### src/rtl/program_sequencer.sv
// Multi-cycle sequencer: fetches instruction words from a synchronous ROM, decodes them and
// drives the X/Y/Z register commands plus an immediate for one EXEC cycle per instruction.
module program_sequencer #(
  parameter int ADDR_W    = 4,
  parameter int DATA_W    = 4,
  parameter int MAX_STEPS = 64
) (
  input  logic              clk,
  input  logic              rst,
  input  logic              start,
  input  logic              pause,
  input  logic              status,
  input  logic [2+DATA_W:0] imem_data,
  output logic [ADDR_W-1:0] imem_addr,
  output logic [2:0]        Tx,
  output logic [2:0]        Ty,
  output logic [2:0]        Tz,
  output logic [2:0]        tula,
  output logic [DATA_W-1:0] value_out,
  output logic              busy,
  output logic              done,
  output logic              ovf,
  output logic              timeout
);

  localparam int CNT_W = (MAX_STEPS > 1) ? $clog2(MAX_STEPS) : 1;

  localparam logic [2:0] T_HOLD   = 3'b000;
  localparam logic [2:0] T_LOAD   = 3'b001;
  localparam logic [2:0] T_SHIFTR = 3'b010;
  localparam logic [2:0] T_RESET  = 3'b100;

  localparam logic [2:0] OP_CLRLD   = 3'd0;
  localparam logic [2:0] OP_ADDLD   = 3'd1;
  localparam logic [2:0] OP_ADD     = 3'd2;
  localparam logic [2:0] OP_DIV2    = 3'd3;
  localparam logic [2:0] OP_DISPLAY = 3'd4;
  localparam logic [2:0] OP_JMP     = 3'd5;
  localparam logic [2:0] OP_HALT    = 3'd7;

  typedef enum logic [2:0] {
    S_IDLE,
    S_FETCH,
    S_DECODE,
    S_EXEC,
    S_DONE
  } state_t;

  state_t                   state_q;
  logic [ADDR_W-1:0]        pc_q;
  logic [ADDR_W-1:0]        pc_d;
  logic [2+DATA_W:0]        ir_q;
  logic [CNT_W-1:0]         count_q;
  logic [2:0]               tx_q, ty_q, tz_q;
  logic [2:0]               tx_d, ty_d, tz_d;
  logic [DATA_W-1:0]        value_q;
  logic                     busy_q, done_q, ovf_q, timeout_q;

  logic [2:0]               dec_op, ir_op;
  logic [DATA_W-1:0]        dec_val, ir_val;
  logic [ADDR_W+DATA_W-1:0] jmp_ext;
  logic                     last_step;
  logic                     ovf_op;

  assign dec_op  = imem_data[2+DATA_W:DATA_W];
  assign dec_val = imem_data[DATA_W-1:0];
  assign ir_op   = ir_q[2+DATA_W:DATA_W];
  assign ir_val  = ir_q[DATA_W-1:0];

  // Jump target is zero-extended then truncated, so any DATA_W/ADDR_W ratio works.
  assign jmp_ext   = {{ADDR_W{1'b0}}, ir_val};
  assign pc_d      = (ir_op == OP_JMP) ? jmp_ext[ADDR_W-1:0] : pc_q + 1'b1;
  assign last_step = (count_q == CNT_W'(MAX_STEPS - 1));
  assign ovf_op    = (ir_op == OP_ADDLD) || (ir_op == OP_ADD);

  always_comb begin
    tx_d = T_HOLD;
    ty_d = T_HOLD;
    tz_d = T_HOLD;
    case (dec_op)
      OP_CLRLD:   begin tx_d = T_LOAD; ty_d = T_RESET; tz_d = T_RESET; end
      OP_ADDLD:   begin tx_d = T_LOAD; ty_d = T_LOAD; end
      OP_ADD:     ty_d = T_LOAD;
      OP_DIV2:    ty_d = T_SHIFTR;
      OP_DISPLAY: tz_d = T_LOAD;
      default:    ;
    endcase
  end

  always_ff @(posedge clk) begin
    if (rst) begin
      state_q   <= S_IDLE;
      pc_q      <= '0;
      ir_q      <= '0;
      count_q   <= '0;
      tx_q      <= T_HOLD;
      ty_q      <= T_HOLD;
      tz_q      <= T_HOLD;
      value_q   <= '0;
      busy_q    <= 1'b0;
      done_q    <= 1'b0;
      ovf_q     <= 1'b0;
      timeout_q <= 1'b0;
    end else begin
      done_q <= 1'b0;
      case (state_q)
        S_IDLE: begin
          if (start) begin
            state_q   <= S_FETCH;
            pc_q      <= '0;
            count_q   <= '0;
            ovf_q     <= 1'b0;
            timeout_q <= 1'b0;
            busy_q    <= 1'b1;
          end
        end
        S_FETCH: begin
          if (!pause) state_q <= S_DECODE;
        end
        S_DECODE: begin
          ir_q <= imem_data;
          if (dec_op == OP_HALT) begin
            state_q <= S_DONE;
            busy_q  <= 1'b0;
            done_q  <= 1'b1;
          end else begin
            state_q <= S_EXEC;
            tx_q    <= tx_d;
            ty_q    <= ty_d;
            tz_q    <= tz_d;
            value_q <= dec_val;
          end
        end
        S_EXEC: begin
          tx_q    <= T_HOLD;
          ty_q    <= T_HOLD;
          tz_q    <= T_HOLD;
          pc_q    <= pc_d;
          count_q <= count_q + 1'b1;
          if (status && ovf_op) ovf_q <= 1'b1;
          // Watchdog: the step just executed was the last one allowed.
          if (last_step) begin
            state_q   <= S_DONE;
            timeout_q <= 1'b1;
            busy_q    <= 1'b0;
            done_q    <= 1'b1;
          end else begin
            state_q <= S_FETCH;
          end
        end
        S_DONE:  state_q <= S_IDLE;
        default: state_q <= S_IDLE;
      endcase
    end
  end

  assign imem_addr = pc_q;
  assign Tx        = tx_q;
  assign Ty        = ty_q;
  assign Tz        = tz_q;
  assign tula      = 3'b000;
  assign value_out = value_q;
  assign busy      = busy_q;
  assign done      = done_q;
  assign ovf       = ovf_q;
  assign timeout   = timeout_q;

endmodule

### config.mk
export PLATFORM = asap7
export DESIGN_NAME = program_sequencer
export DESIGN_NICKNAME = d
export VERILOG_FILES = /design/src/rtl/program_sequencer.sv
export SDC_FILE = /design/constraint.sdc
export NUM_CORES = 1
export LEC_CHECK = 0
export ABC_AREA = 0
export BUFFER_PORTS_ARGS = -buffer_cell BUFx2_ASAP7_75t_R
export CORE_MARGIN = 1
export CORE_UTILIZATION = 30
export CORNER = BC
export CTS_BUF_LIST = BUFx4_ASAP7_75t_R
export DETAILED_ROUTE_END_ITERATION = 8
export GPL_TIMING_DRIVEN = 0
export PLACE_DENSITY = 0.49
export SLEW_MARGIN = 30
export SYNTH_ARGS = -nofsm -noshare
export SYNTH_HDL_FRONTEND = slang
export SYNTH_SLANG_ARGS = --single-unit
### constraint.sdc
# times in ps, capacitances in fF
create_clock -name clk -period 190 [get_ports clk]
set_input_delay 9.5 -clock clk [delete_from_list [all_inputs] [get_ports clk]]
set_output_delay 9.5 -clock clk [all_outputs]
set_load 2 [all_outputs]
==> results of run 1 <==
-- cell type report --
type / count / area (um2)
Tap cell: 64 / 1.87
Timing Repair Buffer: 47 / 3.43
Clock buffer: 5 / 0.510
Buffer: 17 / 1.49
Multi-Input combinational cell: 108 / 11.7
Sequential cell: 33 / 9.62
Clock inverter: 3 / 0.262
Tie cell: 6 / 0.262
Inverter: 29 / 1.28
Fill cell: 430 / 46.6
-- cells in the final DEF, fill, tap and decap left out, types with 4 or more instances in the layout --
cell,count
DFFHQNx1,33
OR2x2,5
OAI22x1,5
INVx1,28
TIELOx1,6
AND2x2,4
OA211x2,15
AOI21x1,4
AO21x1,8
BUFx2,57
NAND2x1,20
BUFx4,5
OAI21x1,5
OR3x1,8
OR4x1,6
BUFx3,4
-- cell families (layout without fill, tap and decap cells) --
| logic type | count (synthesis) | in the layout | share of synthesized area, % |
|---|---|---|---|
| and+or+nand+nor | 57 | 57 | 22.2 |
| other | 1 | 6 | 0.181 |
| buffers and inverters | 46 | 101 | 11.5 |
| AOI/OAI and AO/OA | 47 | 47 | 23.5 |
| xor gates and xnor gates | 4 | 4 | 2.66 |
| DFF | 33 | 33 | 39.9 |
-- worst paths after layout --
kind | end | slack [ps] | depth (start not counted)
max | ir_q[4] | 20 | 7
min | Tz[0] | 1 | 4
max reg2reg | ir_q[4] | 20 | 7
min reg2reg | Ty[0] | 36 | 1
-- registers in the layout (all words and copies together), names as in the netlist --
| signal | count |
|---|---|
| state_q | 3 |
| timeout | 1 |
| Tz | 2 |
| done | 1 |
| busy | 1 |
| Tx | 1 |
| ovf | 1 |
| value_out | 4 |
| Ty | 2 |
| ir_q | 7 |
| imem_addr | 4 |
| count_q | 6 |
-- per-stage QoR --
step                hold slack [ps]  utilization [%]  power, mW
floorplan                      15.0                -      0.365
global placement               22.7             36.7      0.383
detailed placement             22.7             36.7      0.383
CTS                           0.895             39.5      0.565
global route                   1.14             39.5      0.577
finish                         1.13             39.5      0.560
-- report_power, final --
group          internal (mW)  switching (mW)  leakage [nW]
Combinational         0.0480          0.0493          12.5
Sequential             0.276         0.00724          5.42
Clock                 0.0735           0.107         0.576
-- worst max-delay path: cells and delay by family (launching register included) --
family                 cells  cell delay (ps)
AOI/OAI and AO/OA          1               21
DFF                        1               40
buffers and inverters      4               67
and+or+nand+nor            2               30
-- repair_timing --
action | in CTS | in global routing
hold endpoints to repair | 21 | 0
setup buffers | 0 | 0
hold buffers | 19 | 0
-- layer usage --
layer / vias up / wire (um) / part of all wire (%)
M7: - / 0 / 0
M5: 0 / 15 / 3.3
M1: 746 / - / -
M2: 893 / 200 / 44
M3: 55 / 208 / 46
M4: 22 / 26 / 5.8
M6: 0 / 0 / 0
==> impl_metrics.tcl, run 1 <==
set metrics [dict create \
    fin_ws_ps 20.4 \
    hp-start "imem_data[5]" \
    period_needed_ps 170 \
    cts-root-buf "BUFx4" \
    globalRoutem3Util_pct 9.11 \
    post_cts_resized 0 \
    coreArea_um2 77.0 \
    final_layout_size_suffix_gt1_share_pct 42.3 \
    place_ws_ps 18.7 \
    ys_seq_area_share_pct 39.9 \
    grt_pass1_wl_um 750 \
    crit_fanout 10 \
    first_pass_iters 3 \
    synth_area_per_cell_um2 0.128 \
    io_pins 36 \
    num_rows 32 \
    worstSetupStartpoint "state_q[2]" \
    clk_latency_ps 42 \
    slew_headroom_pct 84.7 \
    grt_util_m2_pct 10.6 \
    fmax_mhz 5900 \
    ys_seq_elements 33 \
    area_growth_pct 26.1 \
    synthFlopType "DFFHQNx1" \
    cts_max_level 2 \
    grt.busiest_layer "M2" \
    grt_max_degree 13 \
    grt_pass1_vias 1734 \
    reg2reg_from "state_q[2]" \
    synth_common_cells "DFFHQNx1, INVx1, NAND2x1" \
    stdcell_area_um2 30.4 \
    die-area_um2 120 \
    clkTransAtPathRegs_ps 18 \
    finalSetupViolCount 0 \
    m4_usage_pct 2.19 \
    arrival_ps 205 \
    die_width_um 11.0 \
    ir_worst_vdd_v 0.00358 \
    tritoncts.num_buffers 5 \
    die_h_um 11.0 \
    path_class "reg -> reg" \
    io_buffers 28 \
    grt_use_total_pct 4.83 \
    clockBufferDepth 2 \
    first_iter_violations 34 \
    p_leak_nw 18.5 \
    viasPerCell 5.50 \
    fin_crit_sh_pct 89.3 \
    routed_wl_um 450 \
    required_ps 225 \
    p_per_area_nw_per_um2 18400 \
    status "completed" \
    skew_ps 2.27 \
    slowest_delay_ps 40 \
    yosys.area.top_type_share_pct 39.9 \
    dp.cells 285 \
    yosys.area.top_type "DFFHQNx1" \
    slew_violations 0 \
    cts_tree "built" \
    start_util_pct 31.3 \
    critPathSlowestCell "DFFHQNx1" \
    place_hpwl_um 332 \
    synth.cell_area_um2 24.1 \
    clock_sinks 33 \
    syn_inst 188 \
    nNetsFinal 259 \
    yosysMostFrequentCell "DFFHQNx1" \
    timing_hold_violations_final 0 \
    place_area_um2 28.2 \
    rsz0062_at_grt "no" \
    end_kind "register" \
    fin_cells 312 \
    path_cells "BUFx6f > INVx2 > OR3x1 > BUFx3 > BUFx3 > NAND2x1 > OA211x2" \
    route.detailed.drc 0 \
    async_flop_share_pct 0 \
    worst_slew_pin_slew_ps 49.1 \
    final.setup.tns_ps 0 \
    maxCapViolCount 0 \
    ys_types 32 \
    synth_warnings 1 \
    wire_per_inst_um 1.44 \
    critPathLaunchType "register" \
    drtAntennaViolNets 0 \
    critPathMostFrequentCell "BUFx3" \
    n_antenna_cell 0 \
    place.gp.congestion 0.522 \
    dr_total_vias 1716 \
    hp-class "in -> reg" \
    synth_area_leaders "DFFHQNx1, NAND2x1, OA211x2" \
    overflow 0 \
]
No activity file was read; power rests on OpenSTA's default activity.
==> run 2, diff against run 1 <==
==> constraint.sdc (replaced) <==
# times in ps, capacitances in fF
create_clock -name clk -period 190 [get_ports clk]
set_input_delay 38 -clock clk [delete_from_list [all_inputs] [get_ports clk]]
set_output_delay 38 -clock clk [all_outputs]
set_load 2 [all_outputs]
==> run 2 against run 1 <==
Effect of this change: sequential cell count stayed put; die area unchanged; fmax is 0.17% higher; critical endpoint unchanged.
==> impl_metrics.tcl, run 2 (synthesis results as in run 1) <==
set metrics [dict create \
    grt.busiest_layer "M2" \
    first_iter_violations 21 \
    nNetsFinal 240 \
    place.gp.congestion 0.522 \
    multiInputGateArea_um2 11.7 \
    critPathBufInv 4 \
    coreArea_um2 77.0 \
    grt_pass1_vias 1632 \
    num_rows 32 \
    place_hpwl_um 332 \
    clk_latency_ps 42 \
    die_h_um 11.0 \
    cts_hold_buf 0 \
    top_register "ir_q" \
    drtAntennaViolNets 0 \
    skew_ps 2.19 \
    grt_max_degree 13 \
    clockBufferDepth 2 \
    dr_total_vias 1642 \
    path_cells "BUFx6f > INVx2 > OR3x1 > BUFx3 > BUFx3 > NAND2x1 > OA211x2" \
    critPathMostFrequentCell "BUFx3" \
    final_common_cell "BUFx2" \
    slew_violations 0 \
    post_cts_resized 0 \
    fillers 422 \
    dp.cells 285 \
    required_ps 225 \
    p_per_area_nw_per_um2 19000 \
    timing_hold_violations_final 0 \
    start_util_pct 31.3 \
    wire_per_inst_um 1.51 \
    ff2ff_path_depth 7 \
    reg2reg_slack_ps 21 \
    final.setup.tns_ps 0 \
    grt_util_m2_pct 10.5 \
    hold_depth 2 \
    rr_endpoint "ir_q[4]" \
    globalRoutem3Util_pct 8.78 \
    worst_slew_pin_slew_ps 49.0 \
    finalSetupViolCount 0 \
    end_kind "register" \
    rsz0062_at_grt "no" \
    slowest_delay_ps 40 \
    viasPerCell 5.60 \
    mostFrequentLayoutCells "BUFx2, DFFHQNx1, INVx1" \
    clock_sinks 33 \
    status "completed" \
    fmax_mhz 5910 \
    path_class "reg -> reg" \
    io_buffers 28 \
    n_antenna_cell 0 \
    place_ws_ps 17.8 \
    largest_reg_flops 7 \
    crit_family "buffers and inverters" \
    fin_crit_sh_pct 89.1 \
    fin_cells 293 \
    min_to "Tx[0]" \
    hold_ws_ps 4.70 \
    io_pins 36 \
    stdcell_area_um2 29.0 \
    clkTransAtPathRegs_ps 18 \
    grt_use_total_pct 4.73 \
    route.detailed.drc 0 \
    fin_ws_ps 20.7 \
    place_area_um2 28.2 \
    m4_usage_pct 2.33 \
    critPathSlowestCell "DFFHQNx1" \
    cts_tree "built" \
    area.sequential_um2 9.62 \
    critPathLaunchType "register" \
    die-area_um2 120 \
    top_regs "ir_q x7, count_q x6" \
    p_leak_nw 17.6 \
    reg2reg_from "state_q[2]" \
    grt_pass1_wl_um 727 \
    cts-root-buf "BUFx4" \
    cts_setup_buffers 0 \
    ir_worst_vdd_v 0.00350 \
    final_layout_size_suffix_gt1_share_pct 37.6 \
    maxCapViolCount 0 \
    slew_headroom_pct 84.7 \
    arrival_ps 205 \
    crit_fanout 10 \
    die_width_um 11.0 \
    finalCoreUtilization_pct 37.7 \
    period_needed_ps 169 \
    area_growth_pct 20.3 \
    fin_total_pwr_uw 552 \
    routed_wl_um 441 \
    first_pass_iters 3 \
    hp-class "in -> reg" \
    tritoncts.num_buffers 5 \
    hp-start "imem_data[5]" \
    cts_max_level 2 \
    overflow 0 \
]
-- run 2: where the power goes --
group / total, mW / switching, mW / internal [mW]
Sequential: 0.283 / 0.00725 / 0.276
Combinational: 0.0896 / 0.0475 / 0.0421
Clock: 0.179 / 0.106 / 0.0735
-- run 2: how the worst max path moves through the flow --
stage / start / endpoint / slack [ps] / depth (start not counted)
finish: state_q[2] / ir_q[4] / 21 / 7
global route: state_q[2] / ir_q[4] / 14 / 7
CTS: state_q[2] / ir_q[4] / 22 / 7
detailed placement: imem_data[4] / value_out[3] / 18 / 6
global placement: imem_data[4] / value_out[3] / 18 / 6
floorplan: state_q[2] / ir_q[4] / 26 / 7
-- run 2: cell type report --
type | count | area share, %
Timing Repair Buffer | 28 | 7.04
Tie cell | 6 | 0.905
Buffer | 17 | 5.13
Tap cell | 64 | 6.43
Clock buffer | 5 | 1.76
Inverter | 29 | 4.42
Clock inverter | 3 | 0.905
Sequential cell | 33 | 33.2
Multi-Input combinational cell | 108 | 40.3
-- run 2: layer usage --
metal / share of wire [%] / wire length [um]
M6: 0 / 0
M4: 6.3 / 28
M2: 45 / 197
M7: 0 / 0
M3: 46 / 202
M5: 2.7 / 12
==> run 3, diff against run 2 <==
Settings changed: CTS_BUF_LIST BUFx4_ASAP7_75t_R to BUFx8_ASAP7_75t_R.
==> run 3 against run 2 <==
Effect of this change: count of clock-buffer cells in the layout is the same; worst setup slack gained 1.4 ps; first-iteration DRC count grew 4.8%; sequential cell count is the same; routed wire length grew 0.45%; global-route usage is essentially flat; combinational power is essentially flat; utilization grew 0.47 points; clock power grew 34%; total power grew 11%; critical path depth is the same; final cell count is the same; critical path type unchanged; critical endpoint unchanged; largest power group unchanged.
==> impl_metrics.tcl, run 3 (synthesis results as in run 1) <==
set metrics [dict create \
    status "completed" \
    area_growth_pct 21.8 \
    critPathLaunchType "register" \
    die_h_um 11.0 \
    clkTransAtPathRegs_ps 12 \
    final_common_cell "BUFx2" \
    route.detailed.drc 0 \
    switching_power_uw 165 \
    die-area_um2 120 \
    clk_latency_ps 37 \
    wl_m3_um 203 \
    fmax_mhz 5960 \
    viasPerCell 5.61 \
    worst_slew_pin_slew_ps 49.0 \
    num_rows 32 \
    grt_pass1_vias 1640 \
    mostFrequentLayoutCells "BUFx2, DFFHQNx1, INVx1" \
    nNetsFinal 240 \
    final.setup.tns_ps 0 \
    skew_ps 1.90 \
    grt_use_total_pct 4.74 \
    arrival_ps 198 \
    clock_sinks 33 \
    top_register "ir_q" \
    p_per_area_nw_per_um2 20900 \
    p_int_uw 448 \
    die_width_um 11.0 \
    cts_tree "built" \
    post_cts_resized 0 \
    period_needed_ps 168 \
    place.gp.congestion 0.522 \
    p_clk_share_pct 39.0 \
    finalCoreUtilization_pct 38.2 \
    hp-class "in -> reg" \
    coreArea_um2 77.0 \
    overflow 0 \
    slew_headroom_pct 84.7 \
    wl_m2_um 195 \
    start_util_pct 31.3 \
    grt_pass1_wl_um 727 \
    routed_wl_um 443 \
    slew_violations 0 \
    timing_hold_violations_final 0 \
    cts_setup_buffers 0 \
    p_leak_nw 18.0 \
    clockBufferDepth 2 \
    switching_share_pct 26.9 \
    largest_reg_flops 7 \
    place_area_um2 28.2 \
    rsz0062_at_grt "no" \
    top_regs "ir_q x7, count_q x6" \
    final_layout_size_suffix_gt1_share_pct 37.6 \
    place_hpwl_um 332 \
    p_seq_share_pct 46.4 \
    highest_layer "M5" \
    cts_max_level 2 \
    cts-root-buf "BUFx8" \
    stdcell_area_um2 29.4 \
    crit_fanout 10 \
    drtAntennaViolNets 0 \
    io_buffers 28 \
    place_ws_ps 17.8 \
    reg2reg_slack_ps 22 \
    io_pins 36 \
    combinationalPowerShare_pct 14.6 \
    dr_total_vias 1643 \
    first_iter_violations 22 \
    first_pass_iters 3 \
    cts_hold_buf 0 \
    ir_worst_vdd_v 0.00418 \
    n_antenna_cell 0 \
    required_ps 220 \
    wire_per_inst_um 1.51 \
    fin_crit_sh_pct 88.3 \
    finalSetupViolCount 0 \
    end_kind "register" \
    tritoncts.num_buffers 5 \
    grt_max_degree 13 \
    wl_m4_um 31 \
    fin_ws_ps 22.1 \
    path_class "reg -> reg" \
    maxCapViolCount 0 \
]
[run 3: power groups by stage]
stage / Combinational [mW] / Clock (mW) / Sequential (mW)
2_1_floorplan: 0.0725 / 0 / 0.292
3_3_place_gp: 0.0899 / 0 / 0.293
3_5_place_dp: 0.0897 / 0 / 0.293
4_1_cts: 0.0901 / 0.244 / 0.285
5_1_grt: 0.0946 / 0.252 / 0.285
6_report: 0.0896 / 0.239 / 0.285
[run 3: cell type report]
cell class / instances / area (um2)
inverters: 29 / 1.28
tie cells: 6 / 0.262
clock inverters: 3 / 0.262
repair buffers: 28 / 2.04
multi-input cells: 108 / 11.7
fillers: 420 / 47.6
clock buffers: 5 / 0.875
flip-flops and latches: 33 / 9.62
plain buffers: 17 / 1.49
well taps: 64 / 1.87
[run 3: final timing paths]
kind	start	endpoint	depth (start not counted)
setup / recovery	state_q[2]	ir_q[4]	7
hold / removal	imem_data[5]	Tx[0]	2
setup reg to reg	state_q[2]	ir_q[4]	7
hold reg to reg	Tz[2]	Tz[2]	1
[run 3: metal layers]
layer	vias to the layer above	track usage (%)
M1	708	-
M2	843	10.6
M3	66	8.68
M4	26	2.43
M5	0	1.59
M6	0	0
M7	-	0
[run 3: stage by stage]
stage                     std cells  hold WS (ps)  total power [mW]
final                           293          11.5             0.614
after global routing            293          11.4             0.631
after CTS                       293          11.6             0.618
after detailed placement        285          35.3             0.383
after global placement          285          35.2             0.383
after floorplan                 193          34.0             0.365
[run 3: worst max-delay path, cell delays in order, from the launching register on]
cell	delay, ps
DFFHQNx1	39
BUFx6f	17
INVx2	10
OR3x1	21
BUFx3	19
BUFx3	22
NAND2x1	9
OA211x2	21
